## src/rtl/cram_access_arbiter_pkg.sv

```systemverilog
// -----------------------------------------------------------------------------
// cram_access_arbiter_pkg
// Shared types and constants for the CRAM bank arbiter: the arbiter FSM state
// encoding, datapath mux select values and the round-robin pick helper.
// -----------------------------------------------------------------------------
package cram_access_arbiter_pkg;

  typedef enum logic [1:0] {
    iDLE_ARB     = 2'd0,
    gRANT_LD_ARB = 2'd1,
    gRANT_ST_ARB = 2'd2,
    dRAIN_ARB    = 2'd3
  } fsm_cram_arb;

  localparam logic SEL_LD = 1'b0;
  localparam logic SEL_ST = 1'b1;

  // Store wins when it is the only candidate, or when both contend and the
  // load side was served last.
  function automatic logic rr_pick_st(input logic cand_ld,
                                      input logic cand_st,
                                      input logic last);
    return cand_st & (~cand_ld | (last == SEL_LD));
  endfunction

endpackage

```

## src/rtl/cram_access_arbiter_if.sv

```systemverilog
// -----------------------------------------------------------------------------
// cram_access_arbiter_if
// Handshake bundle between the load/store sequence controllers, the CRAM bank
// and the arbiter.
//   I_Ld_* / I_St_* : Acq (start pulse), Req (per-word), Rls (release),
//                     Trm (termination) from each controller
//   O_*_Grant       : ownership indication per side
//   O_*_Nack        : stall per side
//   O_Mem_Req/We    : forwarded request / write enable to the bank
//   O_Sel           : datapath select (0 = load, 1 = store)
//   O_Busy          : bank owned or draining
//   O_Timeout       : one-cycle pulse on watchdog-forced release
// modport master : controller/bank side; modport slave : arbiter side.
// -----------------------------------------------------------------------------
interface cram_access_arbiter_if;

  logic I_Ld_Acq;
  logic I_Ld_Req;
  logic I_Ld_Rls;
  logic I_Ld_Trm;
  logic I_St_Acq;
  logic I_St_Req;
  logic I_St_Rls;
  logic I_St_Trm;
  logic O_Ld_Grant;
  logic O_St_Grant;
  logic O_Ld_Nack;
  logic O_St_Nack;
  logic O_Mem_Req;
  logic O_Mem_We;
  logic O_Sel;
  logic O_Busy;
  logic O_Timeout;

  modport master (
    output I_Ld_Acq, I_Ld_Req, I_Ld_Rls, I_Ld_Trm,
    output I_St_Acq, I_St_Req, I_St_Rls, I_St_Trm,
    input  O_Ld_Grant, O_St_Grant, O_Ld_Nack, O_St_Nack,
    input  O_Mem_Req, O_Mem_We, O_Sel, O_Busy, O_Timeout
  );

  modport slave (
    input  I_Ld_Acq, I_Ld_Req, I_Ld_Rls, I_Ld_Trm,
    input  I_St_Acq, I_St_Req, I_St_Rls, I_St_Trm,
    output O_Ld_Grant, O_St_Grant, O_Ld_Nack, O_St_Nack,
    output O_Mem_Req, O_Mem_We, O_Sel, O_Busy, O_Timeout
  );

endinterface

```

## src/rtl/cram_access_arbiter.sv

```systemverilog
// -----------------------------------------------------------------------------
// cram_access_arbiter
// Arbitrates a single-ported CRAM bank between the load- and store-sequence
// controllers. Ownership lasts a whole sequence (Acq .. Rls/Trm), is granted
// round-robin, and is followed by a drain window covering RAM read latency.
// An idle watchdog forces release if the owner stops issuing Req.
//
// Ports:
//   clock : system clock, rising edge
//   reset : asynchronous, active-low
//   bus   : cram_access_arbiter_if.slave (controller inputs, bank/status outputs)
//
// state      | meaning
// -----------+-----------------------------------------------------------
// iDLE_ARB   | bank free, arbitrate pending flags and same-cycle Acq
// gRANT_LD_ARB | load controller owns the bank, its Req is forwarded
// gRANT_ST_ARB | store controller owns the bank, its Req is forwarded
// dRAIN_ARB  | post-release window, no requests reach the bank
// -----------------------------------------------------------------------------
module cram_access_arbiter
  import cram_access_arbiter_pkg::*;
#(
  parameter int DRAIN_CYCLES = 2,
  parameter int MAX_IDLE     = 64,
  parameter int WIDTH_IDLE   = 8
) (
  input  logic                  clock,
  input  logic                  reset,
  cram_access_arbiter_if.slave  bus
);

  localparam logic [3:0] DRAIN_LOAD = 4'((DRAIN_CYCLES > 0) ? DRAIN_CYCLES - 1 : 0);
  localparam logic [WIDTH_IDLE-1:0] IDLE_LIMIT =
    WIDTH_IDLE'((MAX_IDLE > 0) ? MAX_IDLE - 1 : 0);

  fsm_cram_arb           state_q, state_d;
  logic                  pend_ld_q, pend_ld_d;
  logic                  pend_st_q, pend_st_d;
  logic                  last_q, last_d;
  logic [3:0]            drain_q, drain_d;
  logic [WIDTH_IDLE-1:0] idle_q, idle_d;
  logic                  timeout_q, timeout_d;

  logic cand_ld, cand_st;
  logic own_req, own_rel, wd_hit;
  logic grant_ld, grant_st;

  assign grant_ld = (state_q == gRANT_LD_ARB);
  assign grant_st = (state_q == gRANT_ST_ARB);

  always_comb begin
    state_d   = state_q;
    // An Acq from the side that already owns the bank is dropped.
    pend_ld_d = pend_ld_q | (bus.I_Ld_Acq & ~grant_ld);
    pend_st_d = pend_st_q | (bus.I_St_Acq & ~grant_st);
    last_d    = last_q;
    drain_d   = drain_q;
    idle_d    = idle_q;
    timeout_d = 1'b0;
    cand_ld   = pend_ld_q | bus.I_Ld_Acq;
    cand_st   = pend_st_q | bus.I_St_Acq;
    own_req   = grant_st ? bus.I_St_Req : bus.I_Ld_Req;
    own_rel   = grant_st ? (bus.I_St_Rls | bus.I_St_Trm)
                         : (bus.I_Ld_Rls | bus.I_Ld_Trm);
    wd_hit    = 1'b0;

    case (state_q)
      iDLE_ARB: begin
        if (cand_ld | cand_st) begin
          idle_d = '0;
          if (rr_pick_st(cand_ld, cand_st, last_q)) begin
            state_d   = gRANT_ST_ARB;
            pend_st_d = 1'b0;
            last_d    = SEL_ST;
          end else begin
            state_d   = gRANT_LD_ARB;
            pend_ld_d = 1'b0;
            last_d    = SEL_LD;
          end
        end
      end

      gRANT_LD_ARB, gRANT_ST_ARB: begin
        wd_hit = (MAX_IDLE != 0) && !own_req && (idle_q == IDLE_LIMIT);
        idle_d = own_req ? '0 : idle_q + 1'b1;
        if (own_rel | wd_hit) begin
          state_d   = (DRAIN_CYCLES == 0) ? iDLE_ARB : dRAIN_ARB;
          drain_d   = DRAIN_LOAD;
          idle_d    = '0;
          timeout_d = wd_hit;
        end
      end

      dRAIN_ARB: begin
        if (drain_q == 4'd0) begin
          state_d = iDLE_ARB;
        end else begin
          drain_d = drain_q - 1'b1;
        end
      end

      default: state_d = iDLE_ARB;
    endcase
  end

  always_ff @(posedge clock or negedge reset) begin
    if (!reset) begin
      state_q   <= iDLE_ARB;
      pend_ld_q <= 1'b0;
      pend_st_q <= 1'b0;
      last_q    <= SEL_LD;
      drain_q   <= 4'd0;
      idle_q    <= '0;
      timeout_q <= 1'b0;
    end else begin
      state_q   <= state_d;
      pend_ld_q <= pend_ld_d;
      pend_st_q <= pend_st_d;
      last_q    <= last_d;
      drain_q   <= drain_d;
      idle_q    <= idle_d;
      timeout_q <= timeout_d;
    end
  end

  assign bus.O_Ld_Grant = grant_ld;
  assign bus.O_St_Grant = grant_st;
  assign bus.O_Ld_Nack  = (pend_ld_q | bus.I_Ld_Acq | bus.I_Ld_Req) & ~grant_ld;
  assign bus.O_St_Nack  = (pend_st_q | bus.I_St_Acq | bus.I_St_Req) & ~grant_st;
  assign bus.O_Mem_Req  = (grant_ld & bus.I_Ld_Req) | (grant_st & bus.I_St_Req);
  assign bus.O_Mem_We   = grant_st & bus.I_St_Req;
  // last_q is updated only on a grant, so it is the select of the current or
  // most recent owner and naturally holds through DRAIN and IDLE.
  assign bus.O_Sel      = last_q;
  assign bus.O_Busy     = (state_q != iDLE_ARB);
  assign bus.O_Timeout  = timeout_q;

endmodule

```

## src/flat_wrapper.sv

```systemverilog
// flat-port wrapper written by rule: the top's interface ports become plain ports
module cram_access_arbiter_flat import cram_access_arbiter_pkg::*;
#(
  parameter int DRAIN_CYCLES = 2,
  parameter int MAX_IDLE     = 64,
  parameter int WIDTH_IDLE   = 8
)
  (clock, reset, bus_I_Ld_Acq, bus_I_Ld_Req, bus_I_Ld_Rls, bus_I_Ld_Trm, bus_I_St_Acq, bus_I_St_Req, bus_I_St_Rls, bus_I_St_Trm, bus_O_Ld_Grant, bus_O_St_Grant, bus_O_Ld_Nack, bus_O_St_Nack, bus_O_Mem_Req, bus_O_Mem_We, bus_O_Sel, bus_O_Busy, bus_O_Timeout);
  cram_access_arbiter_if bus_i ();
  input  logic clock;
  input  logic reset;
  input wire logic [$bits(bus_i.I_Ld_Acq)-1:0] bus_I_Ld_Acq;
  input wire logic [$bits(bus_i.I_Ld_Req)-1:0] bus_I_Ld_Req;
  input wire logic [$bits(bus_i.I_Ld_Rls)-1:0] bus_I_Ld_Rls;
  input wire logic [$bits(bus_i.I_Ld_Trm)-1:0] bus_I_Ld_Trm;
  input wire logic [$bits(bus_i.I_St_Acq)-1:0] bus_I_St_Acq;
  input wire logic [$bits(bus_i.I_St_Req)-1:0] bus_I_St_Req;
  input wire logic [$bits(bus_i.I_St_Rls)-1:0] bus_I_St_Rls;
  input wire logic [$bits(bus_i.I_St_Trm)-1:0] bus_I_St_Trm;
  output wire logic [$bits(bus_i.O_Ld_Grant)-1:0] bus_O_Ld_Grant;
  output wire logic [$bits(bus_i.O_St_Grant)-1:0] bus_O_St_Grant;
  output wire logic [$bits(bus_i.O_Ld_Nack)-1:0] bus_O_Ld_Nack;
  output wire logic [$bits(bus_i.O_St_Nack)-1:0] bus_O_St_Nack;
  output wire logic [$bits(bus_i.O_Mem_Req)-1:0] bus_O_Mem_Req;
  output wire logic [$bits(bus_i.O_Mem_We)-1:0] bus_O_Mem_We;
  output wire logic [$bits(bus_i.O_Sel)-1:0] bus_O_Sel;
  output wire logic [$bits(bus_i.O_Busy)-1:0] bus_O_Busy;
  output wire logic [$bits(bus_i.O_Timeout)-1:0] bus_O_Timeout;
  assign bus_i.I_Ld_Acq = bus_I_Ld_Acq;
  assign bus_i.I_Ld_Req = bus_I_Ld_Req;
  assign bus_i.I_Ld_Rls = bus_I_Ld_Rls;
  assign bus_i.I_Ld_Trm = bus_I_Ld_Trm;
  assign bus_i.I_St_Acq = bus_I_St_Acq;
  assign bus_i.I_St_Req = bus_I_St_Req;
  assign bus_i.I_St_Rls = bus_I_St_Rls;
  assign bus_i.I_St_Trm = bus_I_St_Trm;
  assign bus_O_Ld_Grant = bus_i.O_Ld_Grant;
  assign bus_O_St_Grant = bus_i.O_St_Grant;
  assign bus_O_Ld_Nack = bus_i.O_Ld_Nack;
  assign bus_O_St_Nack = bus_i.O_St_Nack;
  assign bus_O_Mem_Req = bus_i.O_Mem_Req;
  assign bus_O_Mem_We = bus_i.O_Mem_We;
  assign bus_O_Sel = bus_i.O_Sel;
  assign bus_O_Busy = bus_i.O_Busy;
  assign bus_O_Timeout = bus_i.O_Timeout;
  cram_access_arbiter #(.DRAIN_CYCLES(DRAIN_CYCLES), .MAX_IDLE(MAX_IDLE), .WIDTH_IDLE(WIDTH_IDLE)) u_core (.clock(clock), .reset(reset), .bus(bus_i));
endmodule
```

## config.mk

```make
export PLATFORM = asap7
export DESIGN_NAME = cram_access_arbiter_flat
export DESIGN_NICKNAME = d
export VERILOG_FILES = /design/src/rtl/cram_access_arbiter_pkg.sv /design/src/rtl/cram_access_arbiter_if.sv /design/src/rtl/cram_access_arbiter.sv /design/src/flat_wrapper.sv
export SDC_FILE = /design/constraint.sdc
export NUM_CORES = 1
export LEC_CHECK = 0
export BUFFER_PORTS_ARGS = -buffer_cell BUFx2_ASAP7_75t_R
export CAP_MARGIN = 20
export CORE_MARGIN = 2.5
export CORE_UTILIZATION = 50
export CORNER = WC
export DETAILED_ROUTE_END_ITERATION = 6
export HOLD_SLACK_MARGIN = 2.0
export PLACE_DENSITY = 0.75
export SLEW_MARGIN = 30
export SYNTH_ARGS = -nofsm -noshare
export SYNTH_HDL_FRONTEND = slang
export SYNTH_SLANG_ARGS = --single-unit
```

## constraint.sdc

```tcl
# times in ps, capacitances in fF
create_clock -name clock -period 425 [get_ports clock]
set_input_delay 21.25 -clock clock [delete_from_list [all_inputs] [get_ports clock]]
set_output_delay 21.25 -clock clock [all_outputs]
set_load 2 [all_outputs]
```

# After elaboration in Yosys (flattened, before gate mapping)
# Index checks and enable logic that the tools add are counted.
[totals] register_bits=18 latch_bits=0 ram_bits=0 mem_bits_ro=0 in_bits=10 n_memories=0
[classes] n_addsub=2 mul=0 n_div=0 order_cmp=0 n_eq_ne=8 n_shift=0 n_mux=23 n_bitwise=23 n_reduce_logical=12
[ops] cell="$mux 8" count=3
[ops] cell="$pmux 8 s2" count=1
[ops] cell="$or 1x1->1" count=12
[ops] cell="$mux 1" count=11
[ops] cell="$add 8x1->8 const B" count=1
[ops] cell="$eq 8x6->1 const B" count=1
[ops] cell="$mux 2" count=4
[ops] cell="$mux 4" count=2
[ops] cell="$pmux 4 s2" count=1
[ops] cell="$and 1x1->1" count=7
[ops] cell="$ne 2x1->1 const B" count=3
[ops] cell="$pmux 2 s3" count=1
[ops] cell="$reduce_and 3->1" count=2
[ops] cell="$reduce_bool 2->1" count=3
[ops] cell="$eq 2x2->1 const B" count=2
[ops] cell="$logic_not 4->1" count=1
[ops] cell="$not 1->1" count=4
[ops] cell="$reduce_and 2->1" count=2
[ops] cell="$sub 4x1->4 const B" count=1
[ops] cell="$eq 2x1->1 const B" count=1
[ops] cell="$logic_not 2->1" count=1
[ops] cell="$ne 2x2->1 const B" count=1
[ops] cell="$reduce_or 2->1" count=1
[ops] cell="$logic_and 1x1->1" count=1
[ops] cell="$logic_not 1->1" count=1

# Longest topological paths before layout
# Gate-level depths: netlist (run 1).
[logic_depth] ltp_word=7 mapped_depth=8 depth_no_buf=7

# Worst setup path after synthesis (run 1)
# No wires, ideal clock.
[synth_timing] path_kind="register to register" startpoint="register u_core.state_q[0]" endpoint="register u_core.idle_q[2]" setup_ps=33.0 t_arrival_ps=407.3 required_time_ps=392.0 slack_ps=-15.3 stages_incl_launch_ff=8 synth_period_minus_slack_ps=440.3 cell_sequence="DFFASRHQNx1 -> INVx1 -> NAND2x1 -> OA33x2 -> AOI21x1 -> AND2x4 -> AO32x1 -> BUFx3"
[synth_between] elab_chain_cells=7 word_cells_on_any_way=15 cone_classes="eq/ne: 3; mux: 5; bitwise: 1; reduce/logical: 6"
[synth_rtl] item="start: declaration" line_no="cram_access_arbiter.sv:36" text="fsm_cram_arb state_q, state_d;"
[synth_rtl] item="start signal: assignment" line_no="cram_access_arbiter.sv:108" text="state_q <= iDLE_ARB;"
[synth_rtl] item="start signal: assignment" line_no="cram_access_arbiter.sv:116" text="state_q <= state_d;"
[synth_rtl] item="$eq 2x2->1" line_no="cram_access_arbiter.sv:49, cram_access_arbiter.sv:67"
[synth_rtl] item="$mux 1" line_no="cram_access_arbiter.sv:62" text="own_req = grant_st ? bus.I_St_Req : bus.I_Ld_Req;"
[synth_rtl] item="$logic_not 1->1" line_no="cram_access_arbiter.sv:84" text="wd_hit = (MAX_IDLE != 0) && !own_req && (idle_q == IDLE_LIMIT);"
[synth_rtl] item="$logic_and 1x1->1" line_no="cram_access_arbiter.sv:84"
[synth_rtl] item="$or 1x1->1" line_no="cram_access_arbiter.sv:86" text="if (own_rel | wd_hit) begin"
[synth_rtl] item="$mux 8" line_no="cram_access_arbiter.sv:86"
[synth_rtl] item="$pmux 8 s2" line_no="cram_access_arbiter.sv:67" text="case (state_q)"
[synth_rtl] item="end signal: assignment" line_no="cram_access_arbiter.sv:121" text="idle_q <= idle_d;"
[synth_rtl] item="end: declaration" line_no="cram_access_arbiter.sv:41" text="logic [WIDTH_IDLE-1:0] idle_q, idle_d;"
# Parallel ways exist; a longest one is shown, timed or not.
# A chain may end at the register's enable or synchronous reset.

# Worst setup path after layout (run 1)
[layout_timing] startpoint="register u_core.idle_q[0]" endpoint="register u_core.drain_q[0]"
[layout_between] elab_chain_cells=5
[layout_rtl] item="$eq 8x6->1" line_no="cram_access_arbiter.sv:84"
[layout_rtl] item="$logic_and 1x1->1" line_no="cram_access_arbiter.sv:84"
[layout_rtl] item="$or 1x1->1" line_no="cram_access_arbiter.sv:86"
[layout_rtl] item="$ne 2x1->1 (no source line)"
[layout_rtl] item="$reduce_and 3->1 (no source line)"
[layout_rtl] item="end signal: assignment" line_no="cram_access_arbiter.sv:120" text="drain_q <= drain_d;"
[layout_rtl] item="end: declaration" line_no="cram_access_arbiter.sv:40" text="logic [3:0] drain_q, drain_d;"
# No other way between the ends.

==> results of run 1 <==
-- flip-flops by register name, indices dropped and copies added (netlist names) --
name / count
u_core.bus.O_Sel: 1
u_core.drain_q: 4
u_core.pend_ld_q: 1
u_core.pend_st_q: 1
u_core.state_q: 2
u_core.bus.O_Timeout: 1
u_core.idle_q: 8
-- cell type report --
class | instances | area, µm²
fill | 177 | 9.45
sequential | 18 | 6.82
timing repair buffer | 35 | 2.60
tie | 18 | 0.787
inverter | 22 | 1.05
clock buffer | 4 | 0.394
multi-input combinational | 80 | 8.65
tap | 40 | 1.17
-- cells in the final DEF, fill, tap and decap left out, types with 2 or more instances in the layout --
master,instances
AO21x1,9
DFFASRHQNx1,18
AOI221x1,2
INVx1,17
AND3x1,9
AO32x1,6
OAI21x1,3
BUFx2,35
OA21x2,10
BUFx3,3
NAND2x2,2
NOR2x1,5
OR3x1,6
AND2x2,5
AOI21x1,5
INVx2,4
NAND2x1,6
AND2x4,2
TIEHIx1,18
-- worst reg2reg max path, delay by kind of cell (launching register included) --
| family | cells | stage delay, ps |
|---|---|---|
| and+or+nand+nor | 2 | 148 |
| DFF | 1 | 102 |
| buffers and inverters | 1 | 18 |
| AOI/OAI and AO/OA | 3 | 124 |
-- per-layer routing --
metal | track usage [%] | wire (µm)
M7 | 0 | 0
M6 | 0 | 0
M5 | 1.63 | 20
M4 | 1.25 | 29
M3 | 8.09 | 189
M2 | 6.74 | 111
-- metrics by stage --
step | instances | hold slack, ps
after floorplan | 142 | -7.00
after global placement | 206 | 45.1
after detailed placement | 206 | 46.0
after CTS | 212 | 2.21
after global routing | 217 | 6.72
final | 217 | 5.38
-- power groups by stage --
stage          clock (mW)  combinational [mW]  sequential (mW)
6_report           0.0237               0.115           0.0510
5_1_grt            0.0256               0.120           0.0515
4_1_cts            0.0239               0.111           0.0510
3_5_place_dp            0               0.111           0.0520
3_3_place_gp            0               0.109           0.0518
2_1_floorplan           0              0.0825           0.0554
-- worst min-delay path by stage --
stage	startpoint	end	slack, ps	cells after the start
after CTS	bus_I_Ld_Req	u_core.bus.O_Timeout	2	3
after global placement	reset	u_core.pend_ld_q	45	1
after global routing	bus_I_Ld_Req	u_core.bus.O_Timeout	7	3
after detailed placement	reset	u_core.pend_ld_q	46	1
after floorplan	reset	u_core.bus.O_Sel	-7	0
final	reset	u_core.drain_q[0]	5	3
-- kinds of logic after synthesis --
kind of cell / Yosys count
DFF: 18
and+or+nand+nor: 40
buffers and inverters: 27
AOI/OAI and AO/OA: 39
other: 1
-- repair_timing --
| action | CTS | global route |
|---|---|---|
| hold buffers | 2 | 0 |
| setup buffers | 0 | 4 |
| setup endpoints to repair | 0 | 4 |
| hold endpoints to repair | 18 | 0 |
| resized for setup | 0 | 1 |
==> results.sh, run 1 <==
export IMPL_clock_skew_ps=7.08
export IMPL_hpwl_um=284
export IMPL_htreeDepth=1
export IMPL_synth_top_area_cell="DFFASRHQNx1"
export IMPL_leakagePower_nw=224
export IMPL_crit_family="simple AND/OR/NAND/NOR gates"
export IMPL_design_area_um2=21.5
export IMPL_ys_seq_area_share_pct=41.0
export IMPL_dr_pass1_iters=4
export IMPL_die_w_um=10.8
export IMPL_crit_required_ps=467
export IMPL_r2r_end="u_core.drain_q[0]"
export IMPL_io_buffers=18
export IMPL_power_frac_comb_pct=60.7
export IMPL_place_ws_ps=8.05
export IMPL_netlist_area_um2=16.7
export IMPL_rows=20
export IMPL_seqPwrFrac_pct=26.8
export IMPL_path_clk_slew_ps=49
export IMPL_first_global_vias=1178
export IMPL_grt_pass1_wl_um=538
export IMPL_max_stage_delay_ps=102
export IMPL_critPathArrivalTime_ps=457
export IMPL_grt_usage_pct=3.66
export IMPL_nets=188
export IMPL_die_h_um=10.8
export IMPL_avgSynthCellArea_um2=0.133
export IMPL_powerDensity_mw_per_mm2=8850
export IMPL_synth_compound_area_share_pct=26.9
export IMPL_crit_path_end_kind="register"
export IMPL_drv_slew=0
export IMPL_power_switching_mw=0.0815
export IMPL_hold_viol=0
export IMPL_dpl_instance_area_um2=20.5
export IMPL_final_util_pct=69.4
export IMPL_cts_buffer_depth=2
export IMPL_swShare_pct=42.9
export IMPL_crit_top_cell="OA21x2"
export IMPL_areaGrowthSynthToFinish_pct=28.9
export IMPL_synth_main_ff_cell="DFFASRHQNx1"
export IMPL_criticalPathCategory="register to register"
export IMPL_cts_buffers=3
export IMPL_synth_adder_area_share_pct=0
export IMPL_r2r_cells=6
export IMPL_worst_setup_path_start_kind="register"
export IMPL_worstMarginPinSlew_ps=121
export IMPL_rsz0062_at_grt="yes"
export IMPL_synth_simple_area_share_pct=23.3
export IMPL_synth_comb_area_leader="compound AO/OA/AOI/OAI gates"
export IMPL_slowest_stage="DFFASRHQNx1"
export IMPL_final_layout_size_suffix_gt1_share_pct=39.5
export IMPL_synthTopCellsByCount="19 x INVx1, 18 x DFFASRHQNx1, 10 x OA21x2"
export IMPL_timing_rr_start="u_core.idle_q[0]"
export IMPL_ant_nets=0
export IMPL_synth_cell_types=29
export IMPL_ys_seq_elements=18
export IMPL_hold_path_class="input port to async pin"
export IMPL_p_total_mw=0.190
export IMPL_fin_crit_sh_pct=97.7
export IMPL_core_um2=30.9
export IMPL_peakVddDrop_mv=5.72
export IMPL_drc=0
export IMPL_setup_viol=0
export IMPL_yosysWarnings=1
export IMPL_antennaDiodeCount=0
export IMPL_finalCriticalPeriod_ps=415
export IMPL_status="completed"
export IMPL_r2r_slack_ps=10
export IMPL_p_int_mw=0.108
export IMPL_path_cells="OR4x2, INVx3, AND5x2, AO221x1, OA21x2, OA21x2"
export IMPL_wl_um=351
export IMPL_root_buffer="BUFx2"
export IMPL_num_vias=1312
export IMPL_cts_tree="done"
export IMPL_grt_max_degree=19
export IMPL_critPathMaxFanout=4
export IMPL_clkPwrFrac_pct=12.5
export IMPL_initialDrtViolationCount=25
export IMPL_gp_congestion=0.499
export IMPL_clk_latency_ps=67
export IMPL_avgViaCountPerCell=6.05
export IMPL_path_buf_inv=1
export IMPL_yosysMostFrequentCell="INVx1"
export IMPL_crit_end="u_core.drain_q[0]"
export IMPL_grt_ovfl_total=0
export IMPL_synth_cells=125
export IMPL_setup_ws_ps=9.74
export IMPL_netlist_area_leader_share_pct=41.0
export IMPL_cap_violations=0
export IMPL_cp_depth=6
export IMPL_post_drt_wl_per_cell_um=1.62
export IMPL_dieArea_um2=116
export IMPL_async_flop_share_pct=100
export IMPL_fmax_mhz=2410
export IMPL_synth_area_leaders="DFFASRHQNx1 41%, OA21x2 6.1%, INVx1 5.0%, AND3x1 4.7%, AO21x1 4.7%"
export IMPL_synth_xor_area_share_pct=0
export IMPL_fin_setup_tns_ps=0
export IMPL_crit_start="u_core.idle_q[0]"
export IMPL_design_portCount=19
export IMPL_relSlewSlack_pct=62.3
export IMPL_start_util_pct=53.9
export IMPL_cts_sinks=18
Note: power is estimated with default switching activity, not from simulation.
==> run 2, diff against run 1 <==
--- a/config.mk
+++ b/config.mk
@@ -5,11 +5,12 @@
 export SDC_FILE = /design/constraint.sdc
 export NUM_CORES = 1
 export LEC_CHECK = 0
-export BUFFER_PORTS_ARGS = -buffer_cell BUFx2_ASAP7_75t_R
+export BUFFER_PORTS_ARGS = -buffer_cell BUFx4_ASAP7_75t_R
 export CAP_MARGIN = 20
 export CORE_MARGIN = 2.5
 export CORE_UTILIZATION = 50
 export CORNER = WC
+export CTS_BUF_LIST = BUFx16f_ASAP7_75t_R
 export DETAILED_ROUTE_END_ITERATION = 6
 export HOLD_SLACK_MARGIN = 2.0
 export PLACE_DENSITY = 0.75
==> run 2 against run 1 <==
  * Setup slack worse by 3.9 ps
  * Cell count is 0.92% lower
  * Core utilization is 3.3 points higher
  * Via count is 5.6% higher
  * Count of clock-buffer cells in the layout is 1 lower
==> results.sh, run 2 (same netlist as run 1, synthesis figures left out) <==
export IMPL_areaGrowthSynthToFinish_pct=35.1
export IMPL_cts_repair_resize_count=0
export IMPL_register_area_um2=6.82
export IMPL_setup_viol=0
export IMPL_grt_usage_pct=3.93
export IMPL_cts_buffer_depth=2
export IMPL_root_buffer="BUFx16f"
export IMPL_hold_path_class="input port to async pin"
export IMPL_dieArea_um2=116
export IMPL_criticalPathCategory="register to register"
export IMPL_ant_nets=0
export IMPL_slowest_stage="DFFASRHQNx1"
export IMPL_num_vias=1385
export IMPL_wl_m3_um=194
export IMPL_rsz0062_at_grt="no"
export IMPL_nets=186
export IMPL_max_stage_delay_ps=95
export IMPL_relSlewSlack_pct=75.4
export IMPL_path_buf_inv=1
export IMPL_start_util_pct=53.9
export IMPL_gp_congestion=0.487
export IMPL_powerDensity_mw_per_mm2=10100
export IMPL_initialDrtViolationCount=32
export IMPL_p_total_mw=0.226
export IMPL_setup_ws_ps=5.84
export IMPL_crit_top_cell="OA21x2"
export IMPL_design_portCount=19
export IMPL_power_frac_comb_pct=53.0
export IMPL_htreeDepth=1
export IMPL_die_w_um=10.8
export IMPL_p_int_mw=0.141
export IMPL_crit_family="simple AND/OR/NAND/NOR gates"
export IMPL_hpwl_um=279
export IMPL_drc=0
export IMPL_final_layout_size_suffix_gt1_share_pct=38.3
export IMPL_avgViaCountPerCell=6.44
export IMPL_grt_ovfl_total=0
export IMPL_dr_pass1_iters=3
export IMPL_fmax_mhz=2390
export IMPL_fillers=160
export IMPL_rows=20
export IMPL_registers_top_by_ff_count="u_core.idle_q"
export IMPL_peakVddDrop_mv=6.71
export IMPL_crit_start="u_core.idle_q[2]"
export IMPL_wl_um=375
export IMPL_critPathMaxFanout=4
export IMPL_seqPwrFrac_pct=22.9
export IMPL_core_um2=30.9
export IMPL_grt_pass1_wl_um=580
export IMPL_clkPwrFrac_pct=24.1
export IMPL_cts_sinks=18
export IMPL_fin_crit_sh_pct=98.6
export IMPL_design_area_um2=22.5
export IMPL_worstMarginPinSlew_ps=78.7
export IMPL_top_layer_used="M5"
export IMPL_worst_setup_path_start_kind="register"
export IMPL_dr_wl_m4_um=39
export IMPL_layout_common_cells="18 x INVx1, 18 x BUFx4, 18 x DFFASRHQNx1, 18 x TIEHIx1, 13 x BUFx2"
export IMPL_drv_slew=0
export IMPL_timing_rr_start="u_core.idle_q[2]"
export IMPL_grt_max_degree=19
export IMPL_antennaDiodeCount=0
export IMPL_critPathArrivalTime_ps=439
export IMPL_cts_buffers=3
export IMPL_status="completed"
export IMPL_swShare_pct=37.8
export IMPL_die_h_um=10.8
export IMPL_finalCriticalPeriod_ps=419
export IMPL_power_switching_mw=0.0856
export IMPL_io_buffers=18
export IMPL_place_ws_ps=-2.71
export IMPL_drt_m2_wl_um=127
export IMPL_largest_reg_flops=8
export IMPL_post_drt_wl_per_cell_um=1.74
export IMPL_multiInputGateArea_um2=8.65
export IMPL_largestRegisters="u_core.idle_q: 8 flops, u_core.drain_q: 4 flops, u_core.state_q: 2 flops"
export IMPL_first_global_vias=1173
export IMPL_path_cells="OR4x2, INVx3, AND5x2, AO221x1, OA21x2, OA21x2"
export IMPL_leakagePower_nw=255
export IMPL_cts_tree="done"
export IMPL_cap_violations=0
export IMPL_crit_path_end_kind="register"
export IMPL_dpl_instance_area_um2=20.9
export IMPL_clk_latency_ps=50
export IMPL_clock_skew_ps=2.29
export IMPL_crit_required_ps=444
export IMPL_hold_viol=0
export IMPL_path_clk_slew_ps=15
-- run 2: cell types whose count changed in the layout (fill, tap and decap cells not counted) --
cell	delta
BUFx16f	+3
BUFx3	-2
BUFx8	-1
BUFx2	-22
BUFx6f	+1
INVx1	+1
BUFx4	+18
-- run 2: worst paths after layout --
check | slack, ps | depth (start not counted) | endpoint
hold / removal | 5 | 2 | u_core.drain_q[1]
max in group asynchronous | 400 | 2 | u_core.idle_q[0]
setup / recovery | 6 | 6 | u_core.drain_q[0]
min in group clock | 41 | 3 | u_core.bus.O_Timeout
setup reg to reg | 6 | 6 | u_core.drain_q[0]
hold reg to reg | 81 | 1 | u_core.drain_q[3]
-- run 2: metrics by stage --
step,utilization (%),TNS (ps),hold WS [ps],instances
global route,72.8,0,7.14,215
floorplan,-,-60.5,-7.00,142
CTS,71.7,0,5.91,211
global placement,67.7,0,36.9,205
detailed placement,67.7,-4.39,37.4,205
finish,72.8,0,5.14,215
-- run 2: layout make-up --
type / instances / share of cell area (%)
tie cells: 18 / 3.50
multi-input cells: 80 / 38.4
clock buffers: 3 / 4.28
well taps: 40 / 5.18
clock inverters: 1 / 0.259
inverters: 22 / 4.60
flip-flops and latches: 18 / 30.3
repair buffers: 33 / 13.4
-- run 2: timing repair --
| item | CTS | global route |
|---|---|---|
| endpoints found under the hold margin | 18 | 0 |
| pin swaps | 0 | 4 |
| hold buffers | 1 | 0 |
| setup buffers | 1 | 3 |
| gates cloned | 0 | 1 |
| endpoints found under the setup margin | 3 | 8 |
-- run 2: power groups by stage --
stage	logic, mW	registers, mW	clock network [mW]
2_1_floorplan	0.0825	0.0554	0
3_3_place_gp	0.110	0.0539	0
3_5_place_dp	0.111	0.0542	0
4_1_cts	0.116	0.0519	0.0546
5_1_grt	0.125	0.0526	0.0559
6_report	0.120	0.0519	0.0545
-- run 2: layer usage --
layer | vias to the layer above | track usage, %
M2 | 761 | 8.22
M6 | 0 | 0
M7 | - | 0
M1 | 515 | -
M5 | 0 | 1.20
M3 | 90 | 8.12
M4 | 19 | 1.50
-- run 2: worst reg2reg max path, stage delays in order (launching register included) --
cell	delay, ps
DFFASRHQNx1	95
OR4x2	82
INVx3	18
AND5x2	67
AO221x1	46
OA21x2	45
OA21x2	37
==> run 3, diff against run 2 <==
==> constraint.sdc (replaced) <==
# times in ps, capacitances in fF
create_clock -name clock -period 425 [get_ports clock]
set_input_delay 0 -clock clock [delete_from_list [all_inputs] [get_ports clock]]
set_output_delay 0 -clock clock [all_outputs]
set_load 2 [all_outputs]
==> run 3 against run 2 <==
  * Clock power hardly changed
  * Clock skew hardly changed
  * Power hardly changed
  * Sequential share of layout area is 0.098 points lower
  * Cell area is 0.32% higher
  * Sequential power hardly changed
  * Critical path depth stayed put
  * Global-route usage hardly changed
  * Largest cell class unchanged
==> results.sh, run 3 (same netlist as run 1, synthesis figures left out) <==
export IMPL_cts_sinks=18
export IMPL_drc=0
export IMPL_place_ws_ps=-2.71
export IMPL_worst_setup_path_start_kind="register"
export IMPL_htreeDepth=1
export IMPL_cap_violations=0
export IMPL_final_cells=216
export IMPL_core_um2=30.9
export IMPL_crit_top_cell="OA21x2"
export IMPL_fillers=162
export IMPL_relSlewSlack_pct=62.8
export IMPL_dieArea_um2=116
export IMPL_leakagePower_nw=256
export IMPL_ant_nets=0
export IMPL_num_vias=1382
export IMPL_cts_repair_resize_count=0
export IMPL_path_cells="OR4x2, INVx3, AND5x2, AO221x1, OA21x2, OA21x2"
export IMPL_path_buf_inv=1
export IMPL_setup_ws_ps=7.31
export IMPL_max_stage_delay_ps=94
export IMPL_crit_required_ps=444
export IMPL_peakVddDrop_mv=6.72
export IMPL_final_layout_size_suffix_gt1_share_pct=38.6
export IMPL_crit_family="simple AND/OR/NAND/NOR gates"
export IMPL_critPathMaxFanout=4
export IMPL_crit_start="u_core.idle_q[2]"
export IMPL_critPathArrivalTime_ps=437
export IMPL_dr_wl_m4_um=37
export IMPL_fin_crit_sh_pct=98.3
export IMPL_root_buffer="BUFx16f"
export IMPL_dr_pass1_iters=3
export IMPL_dpl_cell_count=205
export IMPL_initialDrtViolationCount=36
export IMPL_clk_latency_ps=50
export IMPL_largestRegisters="u_core.idle_q: 8 flops, u_core.drain_q: 4 flops, u_core.state_q: 2 flops"
export IMPL_design_portCount=19
export IMPL_criticalPathCategory="register to register"
export IMPL_crit_path_end_kind="register"
export IMPL_die_h_um=10.8
export IMPL_io_buffers=18
export IMPL_rows=20
export IMPL_antennaDiodeCount=0
export IMPL_grt_pass1_wl_um=581
export IMPL_top_layer_used="M5"
export IMPL_hold_path_class="input port to register"
export IMPL_p_total_mw=0.226
export IMPL_clock_skew_ps=2.26
export IMPL_cts_tree="done"
export IMPL_registers_top_by_ff_count="u_core.idle_q"
export IMPL_die_w_um=10.8
export IMPL_slowest_stage="DFFASRHQNx1"
export IMPL_multiInputGateArea_um2=8.65
export IMPL_wl_um=373
export IMPL_hpwl_um=279
export IMPL_first_global_vias=1181
export IMPL_r2r_end="u_core.drain_q[0]"
export IMPL_cts_buffer_depth=2
export IMPL_largest_reg_flops=8
export IMPL_post_drt_wl_per_cell_um=1.73
export IMPL_timing_rr_start="u_core.idle_q[2]"
export IMPL_path_clk_slew_ps=14
export IMPL_rsz0062_at_grt="no"
export IMPL_wl_m3_um=193
export IMPL_setup_viol=0
export IMPL_cp_depth=6
export IMPL_hold_viol=0
export IMPL_register_area_um2=6.82
export IMPL_fin_setup_tns_ps=0
export IMPL_r2r_slack_ps=7
export IMPL_grt_max_degree=19
export IMPL_powerDensity_mw_per_mm2=10000
export IMPL_finalCriticalPeriod_ps=418
export IMPL_grt_ovfl_total=0
export IMPL_layout_common_cells="18 x INVx1, 18 x BUFx4, 18 x DFFASRHQNx1, 18 x TIEHIx1, 14 x BUFx2"
export IMPL_status="completed"
export IMPL_r2r_cells=6
export IMPL_cts_buffers=3
export IMPL_worstMarginPinSlew_ps=119
export IMPL_nets=187
export IMPL_crit_end="u_core.drain_q[0]"
export IMPL_grt_usage_pct=3.93
export IMPL_start_util_pct=53.9
export IMPL_fmax_mhz=2390
export IMPL_drt_m2_wl_um=128
export IMPL_avgViaCountPerCell=6.40
export IMPL_drv_slew=0
export IMPL_areaGrowthSynthToFinish_pct=35.6
export IMPL_gp_congestion=0.487
-- run 3: area by class of cell --
type | count | area share, %
flip-flops and latches | 18 | 30.2
clock inverters | 1 | 0.258
well taps | 40 | 5.17
inverters | 22 | 4.59
repair buffers | 34 | 13.7
clock buffers | 3 | 4.26
tie cells | 18 | 3.49
multi-input cells | 80 | 38.3
-- run 3: worst min-delay path by stage --
| stage | start | end | depth (start not counted) | slack, ps |
|---|---|---|---|---|
| after global placement | reset | u_core.drain_q[1] | 1 | 16 |
| after global routing | bus_I_Ld_Req | u_core.bus.O_Timeout | 3 | 21 |
| after detailed placement | reset | u_core.drain_q[1] | 1 | 16 |
| after floorplan | reset | u_core.bus.O_Sel | 0 | -28 |
| final | bus_I_Ld_Req | u_core.bus.O_Timeout | 3 | 19 |
| after CTS | bus_I_Ld_Req | u_core.bus.O_Timeout | 3 | 11 |
-- run 3: power by group --
part | leakage, nW | switching [mW] | total [mW] | internal (mW)
sequential | 39.5 | 0.00727 | 0.0519 | 0.0446
clock | 21.9 | 0.0159 | 0.0545 | 0.0386
combinational | 194 | 0.0624 | 0.120 | 0.0574
-- run 3: worst reg2reg max path, delay by kind of cell (launching register included) --
| kind | cells | stage delay, ps |
|---|---|---|
| buffers and inverters | 1 | 18 |
| AO/OA/AOI/OAI | 3 | 127 |
| AND/OR/NAND/NOR | 2 | 149 |
| flip-flops | 1 | 94 |
-- run 3: timing repair --
| action | 4_1_cts | 5_1_grt |
|---|---|---|
| setup endpoints to repair | 3 | 8 |
| hold endpoints to repair | 18 | 0 |
| setup buffers | 1 | 3 |
| gates cloned | 0 | 1 |
| pin swaps | 0 | 4 |
| hold buffers | 2 | 0 |
-- run 3: layer usage --
layer,track usage (%),vias up
M1,-,517
M2,8.22,759
M3,8.15,87
M4,1.50,19
M5,1.20,0
M6,0,0
M7,0,-
-- run 3: per-stage QoR --
stage	hold WS (ps)	util (%)	area (µm²)
2_1_floorplan	-28.2	-	17.6
3_3_place_gp	15.6	67.7	20.9
3_5_place_dp	16.1	67.7	20.9
4_1_cts	10.9	71.9	22.2
5_1_grt	20.5	73.0	22.6
6_report	18.9	73.0	22.6
